## src/rtl/extbus_pkg.sv

```systemverilog
// Shared definitions for the extbus host-bus bridge: FSM encoding and a ceil-log2 helper.
package extbus_pkg;

    typedef enum logic [2:0] {
        StIdle,
        StWrAct,
        StRdWait,
        StRdIssue,
        StRdHold
    } bridge_state_e;

    function automatic int unsigned clog2(input int unsigned v);
        int unsigned r;
        int unsigned x;
        r = 0;
        x = 1;
        while (x < v) begin
            x = x << 1;
            r = r + 1;
        end
        return r;
    endfunction

endpackage

```

## src/rtl/extbus_wfifo.sv

```systemverilog
// Posted-write FIFO; a push into a full FIFO is accepted when a pop frees the slot in the same cycle.
module extbus_wfifo
    import extbus_pkg::*;
#(
    parameter int unsigned WIDTH = 13,
    parameter int unsigned DEPTH = 4
) (
    input  logic             i_clk,
    input  logic             i_reset,
    input  logic             i_push,
    input  logic [WIDTH-1:0] i_wdata,
    input  logic             i_pop,
    output logic [WIDTH-1:0] o_rdata,
    output logic             o_full,
    output logic             o_empty
);
    localparam int unsigned AW = clog2(DEPTH);

    logic [WIDTH-1:0] r_mem [DEPTH];
    logic [AW:0]      r_wp;
    logic [AW:0]      r_rp;
    logic             w_pop;
    logic             w_push;

    assign o_empty = (r_wp == r_rp);
    assign o_full  = (r_wp[AW] != r_rp[AW]) && (r_wp[AW-1:0] == r_rp[AW-1:0]);
    assign w_pop   = i_pop && !o_empty;
    assign w_push  = i_push && (!o_full || w_pop);
    assign o_rdata = r_mem[r_rp[AW-1:0]];

    always_ff @(posedge i_clk) begin
        if (i_reset) begin
            r_wp <= '0;
            r_rp <= '0;
        end else begin
            if (w_push) begin
                r_wp <= r_wp + 1'b1;
            end
            if (w_pop) begin
                r_rp <= r_rp + 1'b1;
            end
        end
    end

    always_ff @(posedge i_clk) begin
        if (w_push) begin
            r_mem[r_wp[AW-1:0]] <= i_wdata;
        end
    end

endmodule

```

## src/rtl/extbus_bridge.sv

```systemverilog
// Host-bus front end: synchronises and filters the async extbus strobes, posts writes to a FIFO
// and issues reads only after all posted writes have drained.
module extbus_bridge
    import extbus_pkg::*;
#(
    parameter int unsigned ADDR_W      = 5,
    parameter int unsigned DATA_W      = 8,
    parameter int unsigned SYNC_STAGES = 2,
    parameter int unsigned FILTER_LEN  = 2,
    parameter int unsigned WFIFO_DEPTH = 4
) (
    input  logic              i_clk25,
    input  logic              i_reset,
    input  logic              i_extbus_cs_n,
    input  logic              i_extbus_rd_n,
    input  logic              i_extbus_wr_n,
    input  logic [ADDR_W-1:0] i_extbus_a,
    input  logic [DATA_W-1:0] i_extbus_d_in,
    output logic [DATA_W-1:0] o_extbus_d_out,
    output logic              o_extbus_d_oe,
    output logic              o_extbus_irq_n,
    output logic              o_wr_valid,
    input  logic              i_wr_ready,
    output logic [ADDR_W-1:0] o_wr_addr,
    output logic [DATA_W-1:0] o_wr_data,
    output logic              o_rd_strobe,
    output logic [ADDR_W-1:0] o_rd_addr,
    input  logic [DATA_W-1:0] i_rd_data,
    input  logic              i_irq,
    output logic              o_wr_overflow,
    input  logic              i_ovf_clr
);
    localparam int unsigned CNT_W = clog2(FILTER_LEN + 1);
    localparam int unsigned FW    = ADDR_W + DATA_W;

    logic [2:0][SYNC_STAGES-1:0]        r_sync;
    logic [SYNC_STAGES-1:0][ADDR_W-1:0] r_a_pipe;
    logic [SYNC_STAGES-1:0][DATA_W-1:0] r_d_pipe;
    logic [2:0]                         w_pins;
    logic [2:0]                         w_pins_s;
    logic [1:0]                         w_raw;
    logic [1:0]                         r_filt;
    logic [1:0][CNT_W-1:0]              r_cnt;
    logic [ADDR_W-1:0]                  w_a_al;
    logic [DATA_W-1:0]                  w_d_al;

    assign w_pins = {i_extbus_wr_n, i_extbus_rd_n, i_extbus_cs_n};
    for (genvar g = 0; g < 3; g++) begin : g_sync_out
        assign w_pins_s[g] = r_sync[g][SYNC_STAGES-1];
    end
    // bit 0 = rd, bit 1 = wr
    assign w_raw  = {~w_pins_s[0] & ~w_pins_s[2], ~w_pins_s[0] & ~w_pins_s[1]};
    assign w_a_al = r_a_pipe[SYNC_STAGES-1];
    assign w_d_al = r_d_pipe[SYNC_STAGES-1];

    always_ff @(posedge i_clk25) begin
        if (i_reset) begin
            r_sync   <= '1;
            r_a_pipe <= '0;
            r_d_pipe <= '0;
            r_filt   <= '0;
            r_cnt    <= '0;
        end else begin
            for (int i = 0; i < 3; i++) begin
                r_sync[i] <= {r_sync[i][SYNC_STAGES-2:0], w_pins[i]};
            end
            r_a_pipe <= {r_a_pipe[SYNC_STAGES-2:0], i_extbus_a};
            r_d_pipe <= {r_d_pipe[SYNC_STAGES-2:0], i_extbus_d_in};
            // Filtered level flips only after FILTER_LEN consecutive differing samples.
            for (int j = 0; j < 2; j++) begin
                if (w_raw[j] == r_filt[j]) begin
                    r_cnt[j] <= '0;
                end else if (r_cnt[j] == CNT_W'(FILTER_LEN - 1)) begin
                    r_filt[j] <= w_raw[j];
                    r_cnt[j]  <= '0;
                end else begin
                    r_cnt[j] <= r_cnt[j] + 1'b1;
                end
            end
        end
    end

    bridge_state_e     r_state;
    logic              r_rd_prev, r_wr_prev, r_block, r_first;
    logic              r_rd_strobe, r_d_oe, r_irq_n, r_ovf;
    logic [ADDR_W-1:0] r_rd_addr;
    logic [DATA_W-1:0] r_d_out;
    logic [FW-1:0]     r_shadow;
    logic [FW-1:0]     w_head;
    logic              w_rd_f, w_wr_f, w_rd_rise, w_wr_rise;
    logic              w_push, w_pop, w_full, w_empty;

    assign w_rd_f    = r_filt[0];
    assign w_wr_f    = r_filt[1];
    assign w_rd_rise = w_rd_f & ~r_rd_prev;
    assign w_wr_rise = w_wr_f & ~r_wr_prev;
    assign w_push    = (r_state == StWrAct) && !w_wr_f;
    assign w_pop     = o_wr_valid & i_wr_ready;

    always_ff @(posedge i_clk25) begin
        if (i_reset) begin
            r_state     <= StIdle;
            r_rd_prev   <= 1'b0;
            r_wr_prev   <= 1'b0;
            r_block     <= 1'b0;
            r_first     <= 1'b0;
            r_rd_strobe <= 1'b0;
            r_rd_addr   <= '0;
            r_d_out     <= '0;
            r_d_oe      <= 1'b0;
            r_shadow    <= '0;
        end else begin
            r_rd_prev   <= w_rd_f;
            r_wr_prev   <= w_wr_f;
            r_rd_strobe <= 1'b0;
            unique case (r_state)
                StIdle: begin
                    // Simultaneous rd/wr is illegal: park until both strobes are released.
                    if (r_block) begin
                        if (!w_rd_f && !w_wr_f) r_block <= 1'b0;
                    end else if (w_rd_rise && w_wr_rise) begin
                        r_block <= 1'b1;
                    end else if (w_wr_rise) begin
                        r_state <= StWrAct;
                    end else if (w_rd_rise) begin
                        r_state <= StRdWait;
                    end
                end
                StWrAct: begin
                    r_shadow <= {w_a_al, w_d_al};
                    if (!w_wr_f) r_state <= StIdle;
                end
                StRdWait: begin
                    if (!w_rd_f) begin
                        r_state <= StIdle;
                    end else if (w_empty) begin
                        r_rd_strobe <= 1'b1;
                        r_rd_addr   <= w_a_al;
                        r_state     <= StRdIssue;
                    end
                end
                StRdIssue: begin
                    r_first <= 1'b1;
                    r_state <= StRdHold;
                end
                StRdHold: begin
                    if (r_first) begin
                        r_first <= 1'b0;
                        r_d_out <= i_rd_data;
                        r_d_oe  <= 1'b1;
                    end else if (!w_rd_f) begin
                        r_d_oe  <= 1'b0;
                        r_state <= StIdle;
                    end
                end
                default: r_state <= StIdle;
            endcase
        end
    end

    always_ff @(posedge i_clk25) begin
        if (i_reset) begin
            r_irq_n <= 1'b1;
            r_ovf   <= 1'b0;
        end else begin
            r_irq_n <= ~i_irq;
            r_ovf   <= (w_push && w_full && !w_pop) || (r_ovf && !i_ovf_clr);
        end
    end

    extbus_wfifo #(
        .WIDTH (FW),
        .DEPTH (WFIFO_DEPTH)
    ) u_wfifo (
        .i_clk   (i_clk25),
        .i_reset (i_reset),
        .i_push  (w_push),
        .i_wdata (r_shadow),
        .i_pop   (w_pop),
        .o_rdata (w_head),
        .o_full  (w_full),
        .o_empty (w_empty)
    );

    assign o_wr_valid     = ~w_empty;
    assign o_wr_addr      = w_head[FW-1:DATA_W];
    assign o_wr_data      = w_head[DATA_W-1:0];
    assign o_rd_strobe    = r_rd_strobe;
    assign o_rd_addr      = r_rd_addr;
    assign o_extbus_d_out = r_d_out;
    assign o_extbus_d_oe  = r_d_oe;
    assign o_extbus_irq_n = r_irq_n;
    assign o_wr_overflow  = r_ovf;

endmodule

```

## config.mk

```make
export PLATFORM = asap7
export DESIGN_NAME = extbus_bridge
export DESIGN_NICKNAME = d
export VERILOG_FILES = /design/src/rtl/extbus_pkg.sv /design/src/rtl/extbus_wfifo.sv /design/src/rtl/extbus_bridge.sv
export SDC_FILE = /design/constraint.sdc
export NUM_CORES = 1
export LEC_CHECK = 0
export ABC_AREA = 1
export BUFFER_PORTS_ARGS = -buffer_cell BUFx3_ASAP7_75t_R
export CAP_MARGIN = 0
export CORE_ASPECT_RATIO = 0.75
export CORE_UTILIZATION = 34
export CORNER = BC
export CTS_BUF_LIST = BUFx8_ASAP7_75t_R BUFx16f_ASAP7_75t_R
export DETAILED_ROUTE_END_ITERATION = 8
export PLACE_DENSITY = 0.52
export REMOVE_ABC_BUFFERS = 1
export SYNTH_ARGS = -nofsm -noshare
export SYNTH_HDL_FRONTEND = slang
export SYNTH_SLANG_ARGS = --single-unit
```

## constraint.sdc

```tcl
# times in ps, capacitances in fF
create_clock -name i_clk25 -period 300 [get_ports i_clk25]
set_clock_uncertainty 20 [all_clocks]
set_input_delay 15 -clock i_clk25 [delete_from_list [all_inputs] [get_ports i_clk25]]
set_output_delay 15 -clock i_clk25 [all_outputs]
set_load 10 [all_outputs]
```

## asap7_excerpts/config.mk

```make
# Excerpt of asap7/config.mk
# The design's config.mk overrides what is set with ?=.
export DONT_USE_CELLS          = *x1p*_ASAP7* *xp*_ASAP7*
export DONT_USE_CELLS          += SDF* ICG*
export PLACE_DENSITY ?= 0.60
export MIN_ROUTING_LAYER       ?= M2
export MIN_CLK_ROUTING_LAYER   ?= M4
export MAX_ROUTING_LAYER       ?= M7
```

## asap7_excerpts/tech.lef

```lef
# Excerpt of asap7/lef/asap7_tech_1x_201209.lef
LAYER M2
  TYPE ROUTING ;
  DIRECTION HORIZONTAL ;
  WIDTH 0.018 ;
  PITCH 0.045 0.036 ;
END M2
LAYER M3
  TYPE ROUTING ;
  DIRECTION VERTICAL ;
  PITCH 0.036 ;
  WIDTH 0.018 ;
END M3
LAYER M4
  TYPE ROUTING ;
  DIRECTION HORIZONTAL ;
  PITCH 0.048 ;
  WIDTH 0.024 ;
END M4
LAYER M5
  TYPE ROUTING ;
  DIRECTION VERTICAL ;
  PITCH 0.048 ;
  WIDTH 0.024 ;
END M5
LAYER M6
  TYPE ROUTING ;
  DIRECTION HORIZONTAL ;
  PITCH 0.064 ;
  WIDTH 0.032 ;
END M6
LAYER M7
  TYPE ROUTING ;
  DIRECTION VERTICAL ;
  PITCH 0.064 ;
  WIDTH 0.032 ;
  TYPE ROUTING ;
  DIRECTION VERTICAL ;
END M7
# Excerpt of asap7/lef/asap7sc7p5t_28_R_1x_220121a.lef
SITE asap7sc7p5t
  CLASS CORE ;
  SIZE 0.054 BY 0.270 ;
END asap7sc7p5t
```

## asap7_excerpts/setRC.tcl

```tcl
# Excerpt of asap7/setRC.tcl
# kohm/um and fF/um, for estimates until the routed wires are extracted.
set_layer_rc -layer M2 -resistance 4.62311E-02 -capacitance 1.84542E-01
set_layer_rc -layer M3 -resistance 3.63251E-02 -capacitance 1.53955E-01
set_layer_rc -layer M4 -resistance 2.03083E-02 -capacitance 1.89434E-01
set_layer_rc -layer M5 -resistance 1.93005E-02 -capacitance 1.71593E-01
set_layer_rc -layer M6 -resistance 1.18619E-02 -capacitance 1.76146E-01
set_layer_rc -layer M7 -resistance 1.25311E-02 -capacitance 1.47030E-01
set_wire_rc -signal -resistance 3.23151E-02 -capacitance 1.73323E-01
set_wire_rc -clock -resistance 5.13971E-02 -capacitance 1.44549E-01
```

## asap7_excerpts/cells.lib

```liberty
/* Excerpt of the cell library that the flow read, with its values unchanged. Cells: for some kinds
   of gate, the type with the most total area after synthesis of the first run. It also covers part
   of the worst setup path after synthesis of the first run. Delay tables are given for some arcs of
   that path. Of an arc's conditions, only those that set its delay on the path are kept. Further
   tables are examples, with their first few index points only. All files have the units and
   conditions of the first. Everything else is left out. */
/* asap7/lib/NLDM/asap7sc7p5t_INVBUF_RVT_FF_nldm_220122.lib.gz */
library (asap7sc7p5t_INVBUF_RVT_FF_nldm_211120) {
  delay_model : table_lookup;
  capacitive_load_unit (1,ff);
  leakage_power_unit : "1pW";
  time_unit : "1ps";
  voltage_unit : "1V";
  nom_temperature : 0;
  nom_voltage : 0.77;
  operating_conditions (PVT_0P77V_0C) {
    process : 1;
    temperature : 0;
    voltage : 0.77;
  }
  lu_table_template (delay_template_7x7_x1) {
    variable_1 : input_net_transition;
    variable_2 : total_output_net_capacitance;
  }
  cell (INVx2_ASAP7_75t_R) {
    area : 0.05832;
    pin (Y) {
      direction : output;
      function : "!A";
      timing () {
        related_pin : "A";
        timing_sense : negative_unate;
        timing_type : combinational;
        cell_rise (delay_template_7x7_x1) {
          index_1 ("5, 10, 20, 40, 80, 160, 320");
          index_2 ("1.44, 2.88, 5.76, 11.52, 23.04, 46.08, 92.16");
          values ( \
            "4.89116, 6.83512, 10.7036, 18.2808, 33.4802, 63.7118, 124.294", \
            "6.27745, 8.52927, 12.3304, 19.9639, 35.1223, 65.3697, 125.889", \
            "8.25895, 11.2629, 15.8389, 23.4689, 38.5453, 68.7406, 129.233", \
            "10.978, 14.9511, 21.1601, 30.3434, 45.7047, 75.9444, 136.188", \
            "14.7425, 20.1642, 28.4331, 40.8575, 59.4439, 89.9515, 150.031", \
            "20.3441, 27.3995, 38.5863, 55.3843, 80.322, 117.479, 178.268", \
            "28.7247, 38.2065, 52.6754, 75.2637, 109.333, 159.068, 234.122" \
          );
        }
      }
    }
    pin (A) {
      direction : input;
      capacitance : 1.32045;
    }
  }
}
/* asap7/lib/NLDM/asap7sc7p5t_OA_RVT_FF_nldm_211120.lib.gz */
library (asap7sc7p5t_OA_RVT_FF_nldm_211120) {
  lu_table_template (delay_template_7x7_x1) {
    variable_1 : input_net_transition;
    variable_2 : total_output_net_capacitance;
  }
  cell (OA21x2_ASAP7_75t_R) {
    area : 0.10206;
    leakage_power () {
      value : 118.393;
    }
    pin (Y) {
      direction : output;
      function : "(A1 * B) + (A2 * B)";
    }
    pin (A1) {
      direction : input;
      capacitance : 0.618357;
    }
    pin (A2) {
      direction : input;
      capacitance : 0.64849;
    }
    pin (B) {
      direction : input;
      capacitance : 0.636321;
    }
  }
  cell (OAI21x1_ASAP7_75t_R) {
    area : 0.11664;
    pin (Y) {
      direction : output;
      function : "(!A1 * !A2) + (!B)";
      timing () {
        related_pin : "B";
        timing_sense : negative_unate;
        timing_type : combinational;
        when : "(!A1 * A2)";
        cell_rise (delay_template_7x7_x1) {
          index_1 ("5, 10, 20, 40, 80, 160, 320");
          index_2 ("0.72, 1.44, 2.88, 5.76, 11.52, 23.04, 46.08");
          values ( \
            "4.5153, 5.54415, 7.57303, 11.4357, 19.1459, 34.3898, 64.7947", \
            "5.77036, 7.0775, 9.24196, 13.1404, 20.8487, 36.113, 66.6582", \
            "7.50921, 9.28714, 12.1151, 16.6274, 24.3531, 39.5391, 69.91", \
            "9.86958, 12.2873, 16.1448, 22.1334, 31.2917, 46.626, 77.0045", \
            "13.2078, 16.3835, 21.5228, 29.6533, 41.9807, 60.5372, 91.1939", \
            "17.9193, 22.0923, 29.0096, 39.9201, 56.6237, 81.5074, 118.539", \
            "24.5461, 30.0234, 39.1347, 53.7712, 76.0547, 110.118, 159.793" \
          );
        }
      }
    }
    pin (A1) {
      direction : input;
      capacitance : 1.23921;
    }
    pin (A2) {
      direction : input;
      capacitance : 1.07892;
    }
    pin (B) {
      direction : input;
      capacitance : 1.37889;
    }
  }
}
/* asap7/lib/NLDM/asap7sc7p5t_SIMPLE_RVT_FF_nldm_211120.lib.gz */
library (asap7sc7p5t_SIMPLE_RVT_FF_nldm_250407) {
  lu_table_template (delay_template_7x7) {
    variable_1 : input_net_transition;
    variable_2 : total_output_net_capacitance;
  }
  power_lut_template (power_template_7x7) {
    variable_1 : input_transition_time;
    variable_2 : total_output_net_capacitance;
  }
  cell (NAND2x1_ASAP7_75t_R) {
    area : 0.08748;
    cell_leakage_power : 73.0228;
    leakage_power () {
      value : 73.0228;
    }
    pin (Y) {
      direction : output;
      function : "(!A) + (!B)";
      internal_power () {
        related_pin : "B";
        rise_power (power_template_7x7) {
          index_1 ("5, 10, 20");
          index_2 ("0.72, 1.44");
          values ( \
            "0.258992, 0.283162", \
            "0.236216, 0.257186", \
            "0.228164, 0.240709" \
          );
        }
      }
    }
    pin (A) {
      direction : input;
      capacitance : 1.07898;
    }
    pin (B) {
      direction : input;
      capacitance : 1.08055;
    }
  }
  cell (NAND2x2_ASAP7_75t_R) {
    area : 0.1458;
    pin (Y) {
      direction : output;
      function : "(!A) + (!B)";
      timing () {
        related_pin : "B";
        timing_sense : negative_unate;
        timing_type : combinational;
        cell_rise (delay_template_7x7) {
          index_1 ("5, 10, 20, 40, 80, 160, 320");
          index_2 ("1.44, 2.88, 5.76, 11.52, 23.04, 46.08, 92.16");
          values ( \
            "6.34255, 8.44249, 12.4331, 20.1678, 35.4578, 65.9191, 126.773", \
            "7.92297, 10.0419, 14.0515, 21.8378, 37.182, 67.673, 128.519", \
            "10.1703, 12.9648, 17.418, 25.23, 40.6147, 71.1516, 132.055", \
            "13.4707, 17.103, 22.9483, 32.1045, 47.5638, 78.1597, 139.102", \
            "18.4065, 23.1983, 30.8732, 42.9056, 61.3501, 92.3147, 153.208", \
            "26.0384, 32.2279, 42.4121, 58.3301, 82.613, 119.963, 181.664", \
            "38.362, 46.5426, 59.8287, 80.7345, 113.105, 162.384, 237.035" \
          );
        }
      }
    }
    pin (A) {
      direction : input;
      capacitance : 2.09909;
    }
    pin (B) {
      direction : input;
      capacitance : 2.22176;
    }
  }
}
/* asap7/lib/NLDM/asap7sc7p5t_SEQ_RVT_FF_nldm_220123.lib */
library (asap7sc7p5t_SEQ_RVT_FF_nldm_220123) {
  power_lut_template (passive_power_template_7x1) {
    variable_1 : input_transition_time;
  }
  cell (DFFHQNx1_ASAP7_75t_R) {
    area : 0.2916;
    leakage_power () {
      value : 150.698;
    }
    pin (QN) {
      direction : output;
      function : "IQN";
    }
    pin (CLK) {
      direction : input;
      capacitance : 0.52201;
      internal_power () {
        when : "(!D * !QN)";
        fall_power (passive_power_template_7x1) {
          index_1 ("5, 10, 20");
          values ( \
            "0.729938, 0.724046, 0.718802" \
          );
        }
      }
    }
    pin (D) {
      direction : input;
      capacitance : 0.62135;
    }
    ff (IQN,IQNN) {
      clocked_on : "CLK";
      next_state : "!D";
    }
  }
}
```

# Word level (Yosys, flattened, before mapping)
# Memory sizes are Yosys's and may differ from the RTL's. A register that Yosys moved wholly into a read port is not among the register bits.
# Index checks and enable logic that the tools add are counted.
totals:
  reg_bits: 81
  wordCells: 114
  output_inout_bits: 31
  input_bits: 29
  n_memories: 1
  mem_bits_rw: 52
op_classes:
  bitwise_logic: 16
  n_reduce_logical: 28
  n_addsub: 4
  eq_ne: 19
  muxes: 21
memory_table:
  columns: ["name", "depth", "width", "read_ports", "rd_ports_with_merged_regs", "wr", "line_no", "rtl"]
  rows:
  - ["u_wfifo.r_mem", 4, 13, 1, 1, 1, "extbus_wfifo.sv:19", "logic [WIDTH-1:0] r_mem [DEPTH];"]
ops:
  columns: ["operator", "count"]
  rows:
  - ["two-way mux 3 bit", 9]
  - ["one-hot mux 3 bit (5 select lines)", 1]
  - ["NOT 1 bit", 11]
  - ["inequality test 2 bit (second input constant)", 5]
  - ["logical AND 1 bit", 9]
  - ["OR reduction 3 bit", 3]
  - ["two-way mux 1 bit", 8]
  - ["AND reduction 2 bit", 4]
  - ["AND reduction 7 bit", 1]
  - ["adder 3 x 1 -> 3 bit (second input constant)", 2]
  - ["== test 3 x 2 -> 1 bit (second input constant)", 2]
  - ["zero test 1 bit", 6]
  - ["AND 1 bit", 5]
  - ["adder 2 x 1 -> 2 bit (second input constant)", 2]
  - ["== test 2 x 1 -> 1 bit (second input constant)", 2]
  - ["two-way mux 2 bit", 2]
  - ["== test 3 x 1 -> 1 bit (second input constant)", 1]
  - ["== test 3 bit", 1]
  - ["== test 3 bit (second input constant)", 1]
  - ["zero test 3 bit", 1]
  - ["inequality test 3 x 2 -> 1 bit (second input constant)", 1]
  - ["inequality test 3 bit (second input constant)", 1]
  - ["AND reduction 3 bit", 1]
  - ["== test 1 bit", 2]
  - ["6 further kinds", 7]

# Longest topological paths before layout
# Gate-level depths: netlist of the first run.
logic_depth:
  word_depth: 8
  depth_mapped: 10
  ltp_nobuf: 9

# Modules after synthesis
# From an unflattened synthesis of the first run, not the netlist that was laid out.
unflattened:
  hier_cells: 675
  hier_area_um2: 88.807
modules_own_cells:
  columns: ["mod", "cells_per_inst", "area_each_um2", "instances", "seq_area_each_um2"]
  rows:
  - ["extbus_wfifo", 384, 48.858, 1, 17.496]
  - ["extbus_bridge", 291, 39.949, 1, 21.870]

# Least setup slack after synthesis of the first run
# OpenSTA, ideal clock, no wires.
synth_timing:
  path_type: "flip-flop to flip-flop"
  startpoint: "reg r_state[2]"
  endpoint: "mem u_wfifo.r_mem[1][3]"
  required_ps: 264.7
  t_arrival_ps: 201.0
  path_stages_with_launch: 11
  path_buffers: 1
  setup_ps: 15.3
  path_slack_ps: 63.6
  period_less_slack_ps: 236.4
  cell_sequence: "DFFHQNx1 INVx2 NOR2x2 NAND2x2 NOR2x2 OAI21x1 NOR2x2 NAND2x2 BUFx12f NAND2x2 NAND2x2"
synth_between:
  elab_chain_cells: 5
synth_rtl:
  columns: ["element", "line_no", "rtl"]
  rows:
  - ["from (decl)", "extbus_bridge.sv:83", "bridge_state_e r_state;"]
  - ["from (signal assigned)", "extbus_bridge.sv:102", "r_state <= StIdle;"]
  - ["from (signal assigned)", "extbus_bridge.sv:124", "r_state <= StWrAct;"]
  - ["from (signal assigned)", "extbus_bridge.sv:126", "r_state <= StRdWait;"]
  - ["== test 3 x 1 -> 1 bit", "extbus_bridge.sv:97", "assign w_push = (r_state == StWrAct) && !w_wr_f;"]
  - ["logical AND 1 bit", "extbus_bridge.sv:97", null]
  - ["logical AND 1 bit", "extbus_wfifo.sv:28", "assign w_push = i_push && (!o_full || w_pop);"]
  - ["two-way mux 1 bit", "extbus_wfifo.sv:46", "if (w_push) begin"]
  - ["two-way mux 1 bit (implied by the code)", "extbus_wfifo.sv:47", "r_mem[r_wp[AW-1:0]] <= i_wdata;"]
  - ["to (decl)", "extbus_wfifo.sv:19", null]
# Every way passes these cells.

# Use of the excerpt's cells after synthesis of the first run
synth_cells_by_type:
  columns: ["cell", "count", "area_um2"]
  rows:
  - ["DFFHQNx1", 135, 39.366]
  - ["NAND2x1", 71, 6.211]
  - ["NAND2x2", 41, 5.978]
  - ["OA21x2", 54, 5.511]
  - ["OAI21x1", 8, 0.933]
  - ["INVx2", 1, 0.058]
  - ["other types (18)", 348, 30.122]
  - ["all cells", 658, 88.180]

# Worst setup path after synthesis of the first run, arc by arc
# OpenSTA, ideal clock, no wires.
synth_launch:
  path_type: "flip-flop to flip-flop"
  launch_clk_at_ps: 0.0
synth_arcs:
  columns: ["cell", "pins", "edge_in_out", "input_transition_ps", "fanout", "output_load_fF", "cell_delay_ps"]
  rows:
  - ["DFFHQNx1", "CLK to QN", "rise to fall", 0.0, 3, 3.04, 40.5]
  - ["INVx2", "A to Y", "fall to rise", 25.5, 4, 3.99, 14.2]
  - ["NOR2x2", "B to Y", "rise to fall", 17.7, 4, 5.67, 14.9]
  - ["NAND2x2", "B to Y", "fall to rise", 23.2, 9, 9.85, 24.0]
  - ["NOR2x2", "B to Y", "rise to fall", 36.1, 2, 2.03, 12.1]
  - ["OAI21x1", "B to Y", "fall to rise", 17.2, 7, 7.47, 17.9]
  - ["NOR2x2", "B to Y", "rise to fall", 48.2, 4, 5.76, 21.3]
  - ["NAND2x2", "B to Y", "fall to rise", 25.4, 4, 5.84, 19.0]
  - ["BUFx12f", "A to Y", "rise to rise", 27.8, 10, 21.04, 21.7]
  - ["NAND2x2", "B to Y", "rise to fall", 16.4, 1, 2.22, 8.4]
  - ["NAND2x2", "B to Y", "fall to rise", 10.6, 1, 0.62, 6.8]
synth_capture:
  t_arrival_ps: 201.0
  required_ps: 264.7
  path_slack_ps: 63.6

==> flow_results.org, run 1 <==
** Yosys
- By count the netlist is led by DFFHQNx1_ASAP7_75t_R (135), INVx1_ASAP7_75t_R (94), NAND2x1_ASAP7_75t_R (71).
- Most frequent cell after synthesis :: DFFHQNx1_ASAP7_75t_R
- Ranked by total cell area, the synthesized netlist is headed by DFFHQNx1_ASAP7_75t_R (45%), NAND2x1_ASAP7_75t_R (7.0%), NAND2x2_ASAP7_75t_R (6.8%).
- Top FF cell, synth :: DFFHQNx1_ASAP7_75t_R
- After Yosys synthesis, and, or, nand and nor cells account for 28.7% of the synthesized area.
- In this run, synthesis produced a sequential element count of 135.
- Summing the areas of all xor and xnor instances in the mapped netlist gives 1.64% of the synthesized area.
- Largest area contributor in the netlist :: DFFHQNx1_ASAP7_75t_R
- Of the synthesized area, sequential elements account for 44.6%.
- The netlist uses 24 different library cells.
- Summing the areas of all compound-gate instances in the mapped netlist gives 16.7% of the synthesized area.
- Synth warn :: 1
- Post-synthesis area per instance :: 0.134 um^2
- Fraction of registers with async set or reset after synthesis :: 0%
- After synthesis, the largest family of logic cells by area is simple AND/OR/NAND/NOR gates.
- Netlist area before placement :: 88.2 um^2
- Of the total synthesized cell area, the portion taken by full adders, half adders and majority gates is 0%.
- Synthesis produced a netlist whose cell count is 658.
- Yosys top cell area share :: 44.6%

** Power
- Peak ir drop on the vdd network :: 5980 uV
- Switching share of power :: 21.5%
- Fraction of power consumed by sequential logic :: 40.4%
- Per report_power, the combinational group accounts for 4.8% of the total.
- Clock power share :: 54.8%
- Summed over all nets, the switching power comes to 0.372 mW.
- Power density relative to cell area :: 15,600 mW/mm^2
- Cell internal power dissipation :: approximately 1.4 mW
- LEAKAGE :: 74.6 nW

** Placed design
- Setup slack after placement :: 49.8 ps
- Weighted congestion reported at the end of routability-driven placement :: approximately 0.52
- Count of input and output buffers :: 59
- DP Wirelength :: 1070 um
- Counting tap cells, the placed design contains a total of 796 instances.

** Final layout
- After the last flow step, the layout net total stands at between 800 and 900.
- The number of antenna diodes in the final layout is 0.
- Fillers :: 1,197
- The multi-input combinational cells in the finished layout cover a total of 41.5 um^2.
- In the final layout, the share of cells above drive strength 1 is 44.4%.
- Area growth from synthesis to layout :: 25.9%
- Post-route insts no fill :: 960
- Summing all flip-flop and latch instances after layout gives approximately 39 um^2.

** Min path
- The min-delay analysis places its worst path in the category primary input to flip-flop.

** Critical path
- STA classifies the critical path endpoint as an output port.
- Critical Path Start Type :: flip-flop
- For this run, the slowest stage of the critical path takes 54 ps.
- At the worst endpoint, the arrival time is about 240 ps.
- For the worst setup path, the data required time is 265 ps.
- The cell that appears most often on the critical path is AO21x1_ASAP7_75t_R.
- Max stage delay cell, worst path :: INVx1_ASAP7_75t_R
- Along the worst path, the maximum fanout reaches 26.
- Traced cell by cell, the critical path runs through INVx1, AO21x1, AO21x1, NAND2x1, BUFx3.
- Setup Crit Path Kind :: flip-flop to output port

** Clocking
- CTS Root Buffer Type :: BUFx8_ASAP7_75t_R
- CTS built an H-tree with a depth of 4.
- TritonCTS clock tree :: done
- Post-CTS repair changed the size of 0 cells.
- The later pin in the worst-skew pair is clocked with a latency of 59 ps.
- TritonCTS created 17 clock buffers.
- Max clock buf depth :: 2
- Sink Count :: 135
- Clock-pin slew was measured on the worst setup and hold paths at roughly 9.6 ps.

** Route
- In the routed layout, each cell is associated on average with a via count of 5.92.
- Routed Antenna Nets :: 0
- After detailed routing, the average wire length per cell comes to 1.69 um.
- Total via count after detailed routing :: 5,685
- The first routing iteration left between 100 and 150 violations.
- Number of DRC violations after detailed routing :: 0
- For this run, the detailed router's first-pass iteration total came to 3.
- Total wire length :: 1630 um

** STA
- Setup repair after global routing left no endpoint under its margin.
- In the post-route analysis, the smallest setup slack over all paths is ~22 ps.
- Final Max Slew Viols :: 0
- The number of hold-slack violations in the final timing report is 0.
- At the pin with the least slew margin, the transition time is 146 ps.
- Max-slew headroom :: 54.2%
- Derived from the worst setup path, the maximum achievable clock frequency is 3600 MHz.
- The worst path needs 278 ps of the cycle, external delays included.
- Total setup violations reported at the end of the flow :: 0
- In the finished design, the share of the clock period the worst path needs comes to about 93%.

** Status
- The run finished with clean final reports.

** Floorplanning
- Height of the die :: between 15 and 20 um
- Die area :: around 330 um^2
- Core Region :: 255 um^2
- For this configuration, the core starts out at a cell density of 34.6%.
- Top Ports :: 60
- The initialized floorplan defines 51 standard-cell rows.
- Chip width :: between 20 and 25 um

** Global routing
- Entering global routing, the biggest net connects 31 pins.
- The first global-routing pass estimated 2670 um of wire.
- The number of global-route vias before repair was roughly 5,600.
- For this run the aggregate overflow at the end of global routing stands at 0.
- Global routing consumed, over all layers together, 6.46% of the routing resources.

** Run
- Number of max-capacitance violations reported :: 0
layer usage:
| metal | up-vias | routed length, um | global-route usage [%] | share of wire [%] |
|---|---|---|---|---|
| M1 | 2443 | - | - | - |
| M2 | 3029 | 739 | 14.7 | 45 |
| M3 | 168 | 749 | 12.4 | 46 |
| M4 | 45 | 95 | 2.42 | 5.8 |
| M5 | 0 | 42 | 1.94 | 2.6 |
| M6 | 0 | 0 | 0 | 0 |
| M7 | - | 0 | 0 | 0 |
cells in the final DEF, fill, tap and decap left out:
cell / instances
NAND3x1_ASAP7_75t_R: 27
INVx1_ASAP7_75t_R: 96
BUFx8_ASAP7_75t_R: 3
OA211x2_ASAP7_75t_R: 13
AOI21x1_ASAP7_75t_R: 13
NAND2x2_ASAP7_75t_R: 41
BUFx2_ASAP7_75t_R: 132
OR4x1_ASAP7_75t_R: 2
OA21x2_ASAP7_75t_R: 54
OR2x2_ASAP7_75t_R: 4
INVx5_ASAP7_75t_R: 3
AOI211x1_ASAP7_75t_R: 1
DFFHQNx1_ASAP7_75t_R: 135
AND2x2_ASAP7_75t_R: 20
BUFx16f_ASAP7_75t_R: 18
NOR2x2_ASAP7_75t_R: 5
NOR2x1_ASAP7_75t_R: 43
INVx2_ASAP7_75t_R: 2
AO21x1_ASAP7_75t_R: 58
XNOR2x2_ASAP7_75t_R: 4
XOR2x2_ASAP7_75t_R: 5
NAND2x1_ASAP7_75t_R: 71
OAI21x1_ASAP7_75t_R: 8
INVx3_ASAP7_75t_R: 5
AND3x1_ASAP7_75t_R: 23
BUFx3_ASAP7_75t_R: 72
cell families after synthesis:
kind of cell    after synthesis
xor+xnor                      9
compound gates              147
simple gates                236
buf+inv                     131
flops                       135
worst max-delay path: cells and delay by family (launching register included):
kind | cells | cell delay [ps]
compound gates | 2 | 52
flops | 1 | 38
buf+inv | 2 | 75
simple gates | 1 | 9
per-stage QoR:
stage | hold slack [ps] | utilization, % | area, um^2 | power (mW) | setup TNS [ps]
finish | 2.97 | 43.5 | 111 | 1.73 | 0
global route | 0.301 | 43.5 | 111 | 1.77 | 0
CTS | 0.499 | 43.5 | 111 | 1.74 | 0
detailed placement | 1.71 | 37.0 | 94.3 | 0.768 | 0
global placement | 1.30 | 37.0 | 94.3 | 0.767 | 0
floorplan | -10.3 | - | 85.0 | 0.749 | -4864
what timing repair did:
action,4_1_cts,5_1_grt
hold buffers,132,0
endpoints found under the hold margin,56,0
setup buffers,0,0
endpoints found under the setup margin,0,0
final cells by class:
type                            instances  area share (%)
Timing Repair Buffer                  204            14.3
Tap cell                              102            2.68
Multi-Input combinational cell        392            37.4
Clock buffer                           21            5.67
Clock inverter                         11           0.735
Sequential cell                       135            35.5
Inverter                               95            3.76
final timing paths:
path	from	to	slack [ps]	depth (start not counted)
min reg2reg	r_a_pipe[0]$_SDFF_PP0_	w_a_al[0]$_SDFF_PP0_	10	1
min	i_ovf_clr	o_wr_overflow$_SDFF_PP0_	3	7
max reg2reg	r_state[2]$_SDFFE_PP0P_	u_wfifo.r_mem[1][5]$_DFFE_PP_	47	9
max	flip-flop	o_wr_addr[1]	22	5
power by group through the flow:
| stage | logic, mW | registers [mW] | clock network [mW] |
|---|---|---|---|
| after floorplan | 0.0315 | 0.717 | 0 |
| after global placement | 0.0493 | 0.718 | 0 |
| after detailed placement | 0.0497 | 0.718 | 0 |
| after CTS | 0.0834 | 0.700 | 0.962 |
| after global routing | 0.0879 | 0.699 | 0.985 |
| final | 0.0839 | 0.699 | 0.949 |
flip-flops by register name, indices dropped and copies added (netlist names), 2 cells and up, named ones only:
name,count
w_d_al,8
r_filt,2
r_cnt,4
w_a_al,5
r_d_pipe,8
u_wfifo.r_wp,3
u_wfifo.r_rp,3
r_shadow,13
o_rd_addr,5
r_sync,6
o_extbus_d_out,8
r_state,3
u_wfifo.r_mem,52
r_a_pipe,5
(Power assumes the default switching activity.)
==> run 2, diff against run 1 <==
--- a/config.mk
+++ b/config.mk
@@ -17,4 +17,6 @@
 export REMOVE_ABC_BUFFERS = 1
 export SYNTH_ARGS = -nofsm -noshare
 export SYNTH_HDL_FRONTEND = slang
+export SYNTH_HIERARCHICAL = 1
+export SYNTH_MINIMUM_KEEP_SIZE = 0
 export SYNTH_SLANG_ARGS = --single-unit
==> flow_results.org, run 2 <==
** Route
- Routed Antenna Nets :: 0
- Number of DRC violations after detailed routing :: 0
- For this run, the detailed router's first-pass iteration total came to 3.
- For this block, the routed nets add up to 1660 um of wire.
- After detailed routing, the number of vias per cell comes to between 5 and 6.
- In this run, the number of DRC markers left after iteration 0 of detailed routing was 123.
- After detailed routing, the average wire length per cell comes to 1.71 um.
- For this block, the via count after detailed routing is 5,810.

** Placed design
- Weighted congestion reported at the end of routability-driven placement :: between 0.5 and 0.6
- Counting tap cells, the placed design contains a total of 815 instances.
- In this run the tool buffered the top-level ports with 59 buffer cells.
- Prior to clock tree synthesis, the placed netlist has a worst setup slack of 27.4 ps.
- DP Wirelength :: 1060 um

** Global routing
- First-pass GRT wire length :: between 2000 and 3000 um
- Via count of the first global-routing pass :: 5,628
- Overflow left after global routing :: 0
- Global-route total usage across every layer :: under 10%
- Entering global routing, the biggest net connects 42 pins.

** Critical path
- In this run the worst setup path terminates at o_wr_data[2].
- CP delay by family, top :: buffers and inverters
- Along the worst path, the maximum fanout reaches 26.
- Setup Crit Path Kind :: flip-flop to output port
- Most prevalent standard cell on the critical path :: AO21x1_ASAP7_75t_R
- Nature of the critical path endpoint :: output port
- Crit path DAT :: 246 ps
- Req. time, crit path :: roughly 270 ps
- Among all stages on the critical path, the largest delay is contributed by INVx1_ASAP7_75t_R.
- Critical Path Start Type :: flip-flop
- Terminus of the critical flop-to-flop path :: u_wfifo/r_mem[2][3]$_DFFE_PP_
- Crit path buffers/inverters :: 2
- Across all register-to-register paths, the minimum setup slack is 27 ps.
- Largest stage delay on the critical path :: 58 ps
- Origin of the critical flop-to-flop path :: u_wfifo/r_wp[0]$_SDFFE_PP0P_
- Cell depth of the worst setup path :: 5
- Logic depth of the worst register-to-register path :: 10
- The critical path goes through INVx1, AO21x1, AO21x1, NAND2x1, BUFx3.

** STA
- Measured against its own limit, the worst slew margin works out to between 50% and 60%.
- Static timing analysis puts the maximum clock frequency at approximately 3600 MHz.
- The final critical path takes up 93.5% of the cycle.
- Number of hold violations in the final report :: 0
- The worst path in the final design needs a cycle of between 200 and 300 ps, including I/O delays and setup.
- Setup repair after global routing left no endpoint under its margin.
- Final Max Slew Viols :: 0
- Worst setup margin :: 19.5 ps
- Total setup violations reported at the end of the flow :: 0
- Setup TNS :: 0 ps
- Tightest Pin Transition :: between 150 and 200 ps

** Final layout
- Leading cell types in the layout, fill and taps excluded :: DFFHQNx1_ASAP7_75t_R (135), BUFx2_ASAP7_75t_R (127), INVx1_ASAP7_75t_R (111)
- For this run, the number of standard cells in the final layout without fillers is 973.
- Post-layout nets :: 888
- Most common library cell in the layout ignoring fill and taps :: DFFHQNx1_ASAP7_75t_R
- The filler cells instantiated in the layout total 1,240.
- Area growth from synthesis to layout :: 26.4%
- Seq. cell area :: between 30 and 40 um^2
- The register with the most flip-flops in the layout has 52 of them.
- Summing all multi-input logic gate instances after layout gives 41.1 um^2.
- Ant diodes :: 0
- In the final layout, the share of cells above drive strength 1 is approximately 36%.

** Yosys
- Sequential cell area fraction in the yosys report :: 44.3%
- Top FF cell, synth :: DFFHQNx1_ASAP7_75t_R
- Sorting the synthesized cells by how often they occur yields DFFHQNx1_ASAP7_75t_R (135), INVx1_ASAP7_75t_R (110), NAND2x1_ASAP7_75t_R (96).
- Area fraction in compound gates after synthesis :: 19.1%
- In the synthesized netlist the async set-or-reset flop fraction comes to 0%.
- Counting every instance in the synthesized netlist gives 675.
- By area, the combinational part of the netlist is dominated by simple AND/OR/NAND/NOR gates.
- Yosys instantiated no cell more often than DFFHQNx1_ASAP7_75t_R.
- By area the synthesized netlist is led by DFFHQNx1_ASAP7_75t_R (44%), NAND2x1_ASAP7_75t_R (9.5%), NAND3x1_ASAP7_75t_R (7.8%).
- Cell variety after synth :: 24
- Summed over its instances, the top area cell type makes up about 44% of the synthesized netlist area.
- After synthesis the netlist holds a flip-flop and latch count of 135.
- Area fraction in and, or, nand and nor cells after synthesis :: between 20 and 30%
- Of all cell types, the one taking the most synthesized area is DFFHQNx1_ASAP7_75t_R.
- After Yosys synthesis, XOR and XNOR cells account for 1.26% of the synthesized area.
- Summing the areas of all fa, ha and maj instances in the mapped netlist gives 0% of the synthesized area.
- In this run the cell area of the synthesized design comes to 88.8 um^2.
- Post-synthesis area per instance :: roughly 0.13 um^2
- The Yosys step of the flow raised 33 warnings.

** Power
- Combinational cells account for 4.1% of the total power.
- The clock network accounts for between 50 and 60% of the total power.
- Per report_power, the sequential group accounts for 39.7% of the total.
- Tot Pwr :: ~1.8 mW
- Cell internal power dissipation :: 1.37 mW
- Peak ir drop on the vdd network :: 6740 uV
- In this run the static leakage power is 74.5 nW.
- Switching share of power :: ~22%
- Power density relative to cell area :: 15,600 mW/mm^2
- In this run the power spent charging and discharging nets is 0.382 mW.

** Clocking
- For the worst-skew pair, the clock arrives at the later sink with an insertion delay of 59 ps.
- Clock-pin slew was measured on the worst setup and hold paths at slightly below 10 ps.
- Post-CTS Resized :: 0
- The number of clock buffers added by TritonCTS is 17.
- Counting along the longest clock path gives a buffer depth of 2.
- In this run the number of H-tree levels came out at 4.
- TritonCTS clock tree :: done
- CTS saw around 140 sinks.
- In this run the clock root is driven by a BUFx8_ASAP7_75t_R.

** Floorplanning
- # rows :: 51
- Chip width :: slightly above 20 um
- The die is between 15 and 20 um tall.
- Effective utilization at floorplan :: 34.6%
- The core region is 257 um^2.
- Top Ports :: 60
- The die covers about 330 um^2.

** Status
- The flow ran to the end, and the final reports show no timing, DRC or antenna violations.

** Min path
- The min-delay analysis places its worst path in the category primary input to flip-flop.

** Run
- Across the run, the number of max-cap violations was 0.
run 2: cell count changes after synthesis, moves of 10 or more:
cell,previous run,this run
OA21x2_ASAP7_75t_R,54,15
NAND2x2_ASAP7_75t_R,41,4
OAI21x1_ASAP7_75t_R,8,45
NAND2x1_ASAP7_75t_R,71,96
AND3x1_ASAP7_75t_R,23,5
INVx1_ASAP7_75t_R,94,110
NAND3x1_ASAP7_75t_R,27,43
OA211x2_ASAP7_75t_R,13,23
run 2: power groups by stage:
stage / Combinational, mW / Clock [mW] / Sequential [mW]
2_1_floorplan: 0.0210 / 0 / 0.714
3_3_place_gp: 0.0380 / 0 / 0.715
3_5_place_dp: 0.0384 / 0 / 0.715
4_1_cts: 0.0714 / 0.995 / 0.696
5_1_grt: 0.0749 / 1.02 / 0.695
6_report: 0.0715 / 0.984 / 0.696
run 2: final cells by class:
| cell class | count | area share (%) |
|---|---|---|
| Inverter | 111 | 4.34 |
| Sequential cell | 135 | 35.1 |
| Tap cell | 102 | 2.65 |
| Clock inverter | 10 | 1.22 |
| Timing Repair Buffer | 203 | 14.3 |
| Multi-Input combinational cell | 391 | 36.6 |
| Clock buffer | 21 | 5.74 |
run 2: what timing repair did:
action	in CTS	in global routing
hold buffers	127	0
hold endpoints to repair	62	0
setup buffers	0	0
run 2: worst min-delay path, delay by kind of cell:
| family | cells | cell delay, ps |
|---|---|---|
| AND/OR/NAND/NOR | 1 | 12 |
| AO/OA/AOI/OAI | 1 | 6 |
| buffers and inverters | 5 | 57 |
run 2: kinds of logic (layout without fill, tap and decap cells):
kind of cell,Yosys count,count (layout)
AO/OA/AOI/OAI,161,161
XOR/XNOR,7,7
flip-flops,135,135
buffers and inverters,149,345
AND/OR/NAND/NOR,223,223
run 2: worst min path at each step:
stage | cells past startpoint | startpoint | endpoint
6_report | 7 | i_ovf_clr | o_wr_overflow$_SDFF_PP0_
5_1_grt | 7 | i_ovf_clr | o_wr_overflow$_SDFF_PP0_
4_1_cts | 6 | i_wr_ready | o_wr_overflow$_SDFF_PP0_
3_5_place_dp | 2 | i_irq | o_extbus_irq_n$_SDFF_PP1_
3_3_place_gp | 2 | i_irq | o_extbus_irq_n$_SDFF_PP1_
2_1_floorplan | 1 | i_reset | o_extbus_d_oe$_SDFFE_PP0P_
run 2: per-stage QoR:
stage          area, um^2  hold slack (ps)  utilization [%]
6_report              112            0.962             43.8
5_1_grt               112            0.744             43.8
4_1_cts               112            0.177             43.8
3_5_place_dp         95.2             1.95             37.1
3_3_place_gp         95.2             1.19             37.1
2_1_floorplan        85.4            -10.3                -
run 2: metal layers:
layer / routed length, um / global-route usage, %
M7: 0 / 0
M6: 0 / 0
M5: 44 / 1.83
M4: 84 / 2.12
M3: 767 / 12.2
M2: 764 / 15.0
==> run 3, diff against run 2 <==
--- a/config.mk
+++ b/config.mk
@@ -13,7 +13,6 @@
 export CORNER = BC
 export CTS_BUF_LIST = BUFx8_ASAP7_75t_R BUFx16f_ASAP7_75t_R
 export DETAILED_ROUTE_END_ITERATION = 8
-export PLACE_DENSITY = 0.52
 export REMOVE_ABC_BUFFERS = 1
 export SYNTH_ARGS = -nofsm -noshare
 export SYNTH_HDL_FRONTEND = slang
==> flow_results.org, run 3 (synthesized netlist as in run 2, its figures left out) <==
** Floorplanning
- Height of the die :: 16.0 um
- The initialized floorplan defines 51 standard-cell rows.
- The die is 20.7 um wide.
- The floorplan step defined a die boundary enclosing 330 um^2.
- The initial utilization of the core area, before any placement, comes to roughly 35%.
- Core Region :: roughly 260 um^2
- Top Ports :: 60

** Clocking
- The clock tree synthesis step divided the H-tree into 4 levels.
- For this design, the sink count on the clock tree is ~140.
- Clock tree synthesis selected as its root buffer the cell BUFx8_ASAP7_75t_R.
- After clock tree synthesis, the repair step resized 0 gates.
- Post CTS Setup Buffer Count :: 0
- TritonCTS created 17 clock buffers.
- Cts hold-fix bufs :: 135
- The clock passes through at most 2 buffers.
- TritonCTS built the clock tree.
- Reg clk slew, reported paths :: 10 ps
- Clock latency on the worst-skew pair, taken at its later pin, is approximately 64 ps.

** Critical path
- Nature of the critical path endpoint :: output port
- The critical path in this run is classified as flip-flop to output port.
- In this run the register-to-register setup slack is 17 ps.
- The worst setup path is launched from a flip-flop.
- Logic depth of the worst register-to-register path :: 10
- At the worst endpoint, the required time is around 270 ps.
- The startpoint identified for the worst register-to-register timing path is u_wfifo/r_wp[0]$_SDFFE_PP0P_.
- In this run the critical register-to-register path is captured at u_wfifo/r_mem[0][2]$_DFFE_PP_.
- Data arrives at the worst endpoint at 249 ps.
- Worst Path Max Fanout :: 26

** STA
- Period Utilization, post-route :: 94.7%
- Derived from the worst setup path, the maximum achievable clock frequency is 3520 MHz.
- In this run the tightest slew margin relative to its limit is 52.7%.
- At the pin with the least slew margin, the transition time is 151 ps.
- Summed over all failing endpoints, the final setup total negative slack is 0 ps.
- Final Max Slew Viols :: 0
- The number of hold-slack violations in the final timing report came to 0.
- Time the worst path needs with I/O delays and setup :: 284 ps
- Setup violations remaining at the end of the flow were counted as 0.
- Unrepaired setup endpoints after global routing :: false

** Global routing
- Across every metal layer, demand over resource in global routing totals between 6 and 7%.
- Maximum number of pins on one net before global-route repair :: 42
- Via count of the first global-routing pass :: 5,729
- Summed over all layers, the global routing overflow is 0.
- First-pass GRT wire length :: approximately 2700 um

** Placed design
- DP Wirelength :: 1030 um
- In this run the tool buffered the top-level ports with 59 buffer cells.
- Placed standard-cell area :: 95.1 um^2
- Once placement completed, the tool counted placed cells totaling 814.
- Weighted congestion reported at the end of routability-driven placement :: between 0.5 and 0.6

** Route
- Total wire length :: approximately 1700 um
- Number of vias per cell :: 6.00
- Final routed wire length divided by cell count :: about 1.7 um
- Routed Antenna Nets :: 0
- The first routing iteration left 106 violations.
- For this run, design rule violations remaining after detail routing come to 0.
- First drt pass iteration count :: 4
- Total via count after detailed routing :: ~5,900

** Final layout
- Multi-input gate area in the final layout :: around 41 um^2
- Share of final-layout standard cells stronger than drive strength 1 :: a little over a third
- Final design utilization :: 44.1%
- Leading cell types in the layout, fill and taps excluded :: BUFx2_ASAP7_75t_R (135), DFFHQNx1_ASAP7_75t_R (135), INVx1_ASAP7_75t_R (111)
- Post-route insts no fill :: 981
- Area growth from synthesis to layout :: 27.3%
- After the last flow step, the layout net total stands at 895.
- The filler cells instantiated in the layout total roughly 1,200.
- Number of flip-flops in the largest register :: 52
- The finished cells cover approximately 110 um^2.
- The repair_antennas step left the layout with diodes totalling 0.
- Seq. cell area :: 39.4 um^2

** Power
- For this design the static power due to leakage is 75.1 nW.
- For this design the ratio of total power to cell area is around 16,000 mW/mm^2.
- Peak ir drop on the vdd network :: 5790 uV

** Min path
- In this run the worst hold path is classified as primary input to flip-flop.
- Endpoint of the worst hold-timing path :: r_d_pipe[4]$_SDFF_PP0_
- WHS Path Cells :: 7
- Startpoint of the tightest hold check path :: i_extbus_d_in[4]

** Run
- The tool flagged a number of max-cap violations equal to 0.

** Status
- The flow ran to the end, and the final reports show no timing, DRC or antenna violations.
-- run 3: cell count changes in the layout (fill, tap and decap cells not counted) --
| cell | delta |
|---|---|
| BUFx6f_ASAP7_75t_R | +1 |
| BUFx3_ASAP7_75t_R | -2 |
| INVx2_ASAP7_75t_R | +1 |
| INVx6_ASAP7_75t_R | -2 |
| BUFx16f_ASAP7_75t_R | +1 |
| BUFx2_ASAP7_75t_R | +8 |
| INVx5_ASAP7_75t_R | +1 |
-- run 3: layout make-up --
class	instances	share of cell area, %
Clock buffer	22	5.98
Multi-Input combinational cell	391	36.4
Inverter	111	4.31
Tap cell	102	2.63
Clock inverter	10	1.15
Sequential cell	135	34.8
Timing Repair Buffer	210	14.7
-- run 3: worst max-delay path, cell delays in order, from the launching register on --
cell,delay (ps)
DFFHQNx1_ASAP7_75t_R,39
INVx1_ASAP7_75t_R,59
AO21x1_ASAP7_75t_R,34
AO21x1_ASAP7_75t_R,18
NAND2x1_ASAP7_75t_R,9
BUFx3_ASAP7_75t_R,22
-- run 3: worst max-delay path by stage --
stage                                         end  depth (start not counted)
floorplan            u_wfifo/r_wp[0]$_SDFFE_PP0P_                          9
global route                         o_wr_addr[4]                          5
detailed placement  u_wfifo/r_mem[2][5]$_DFFE_PP_                         10
finish                               o_wr_data[2]                          5
CTS                                  o_wr_addr[4]                          5
global placement    u_wfifo/r_mem[2][1]$_DFFE_PP_                         10
-- run 3: metrics by stage --
stage | hold slack, ps | power, mW | setup WS (ps)
after floorplan | -10.3 | 0.735 | -118
after global placement | 1.16 | 0.754 | 28.3
after detailed placement | 1.33 | 0.754 | 26.5
after CTS | 0.235 | 1.79 | 15.2
after global routing | 0.0435 | 1.82 | 3.32
final | 1.50 | 1.78 | 15.9
-- run 3: metal layers --
layer  up-vias  track usage, %  routed length (um)
M3         179            12.1                 759
M1        2504               -                   -
M4          51            2.54                 104
M2        3150            15.4                 774
M7           -               0                   0
M5           0            2.03                  43
M6           0               0                   0
-- run 3: where the power goes --
part	switching [mW]	internal, mW	total [mW]	leakage (nW)
clock network	0.350	0.664	1.01	7.48
registers	0.00552	0.690	0.696	21.5
logic	0.0280	0.0469	0.0749	46.2
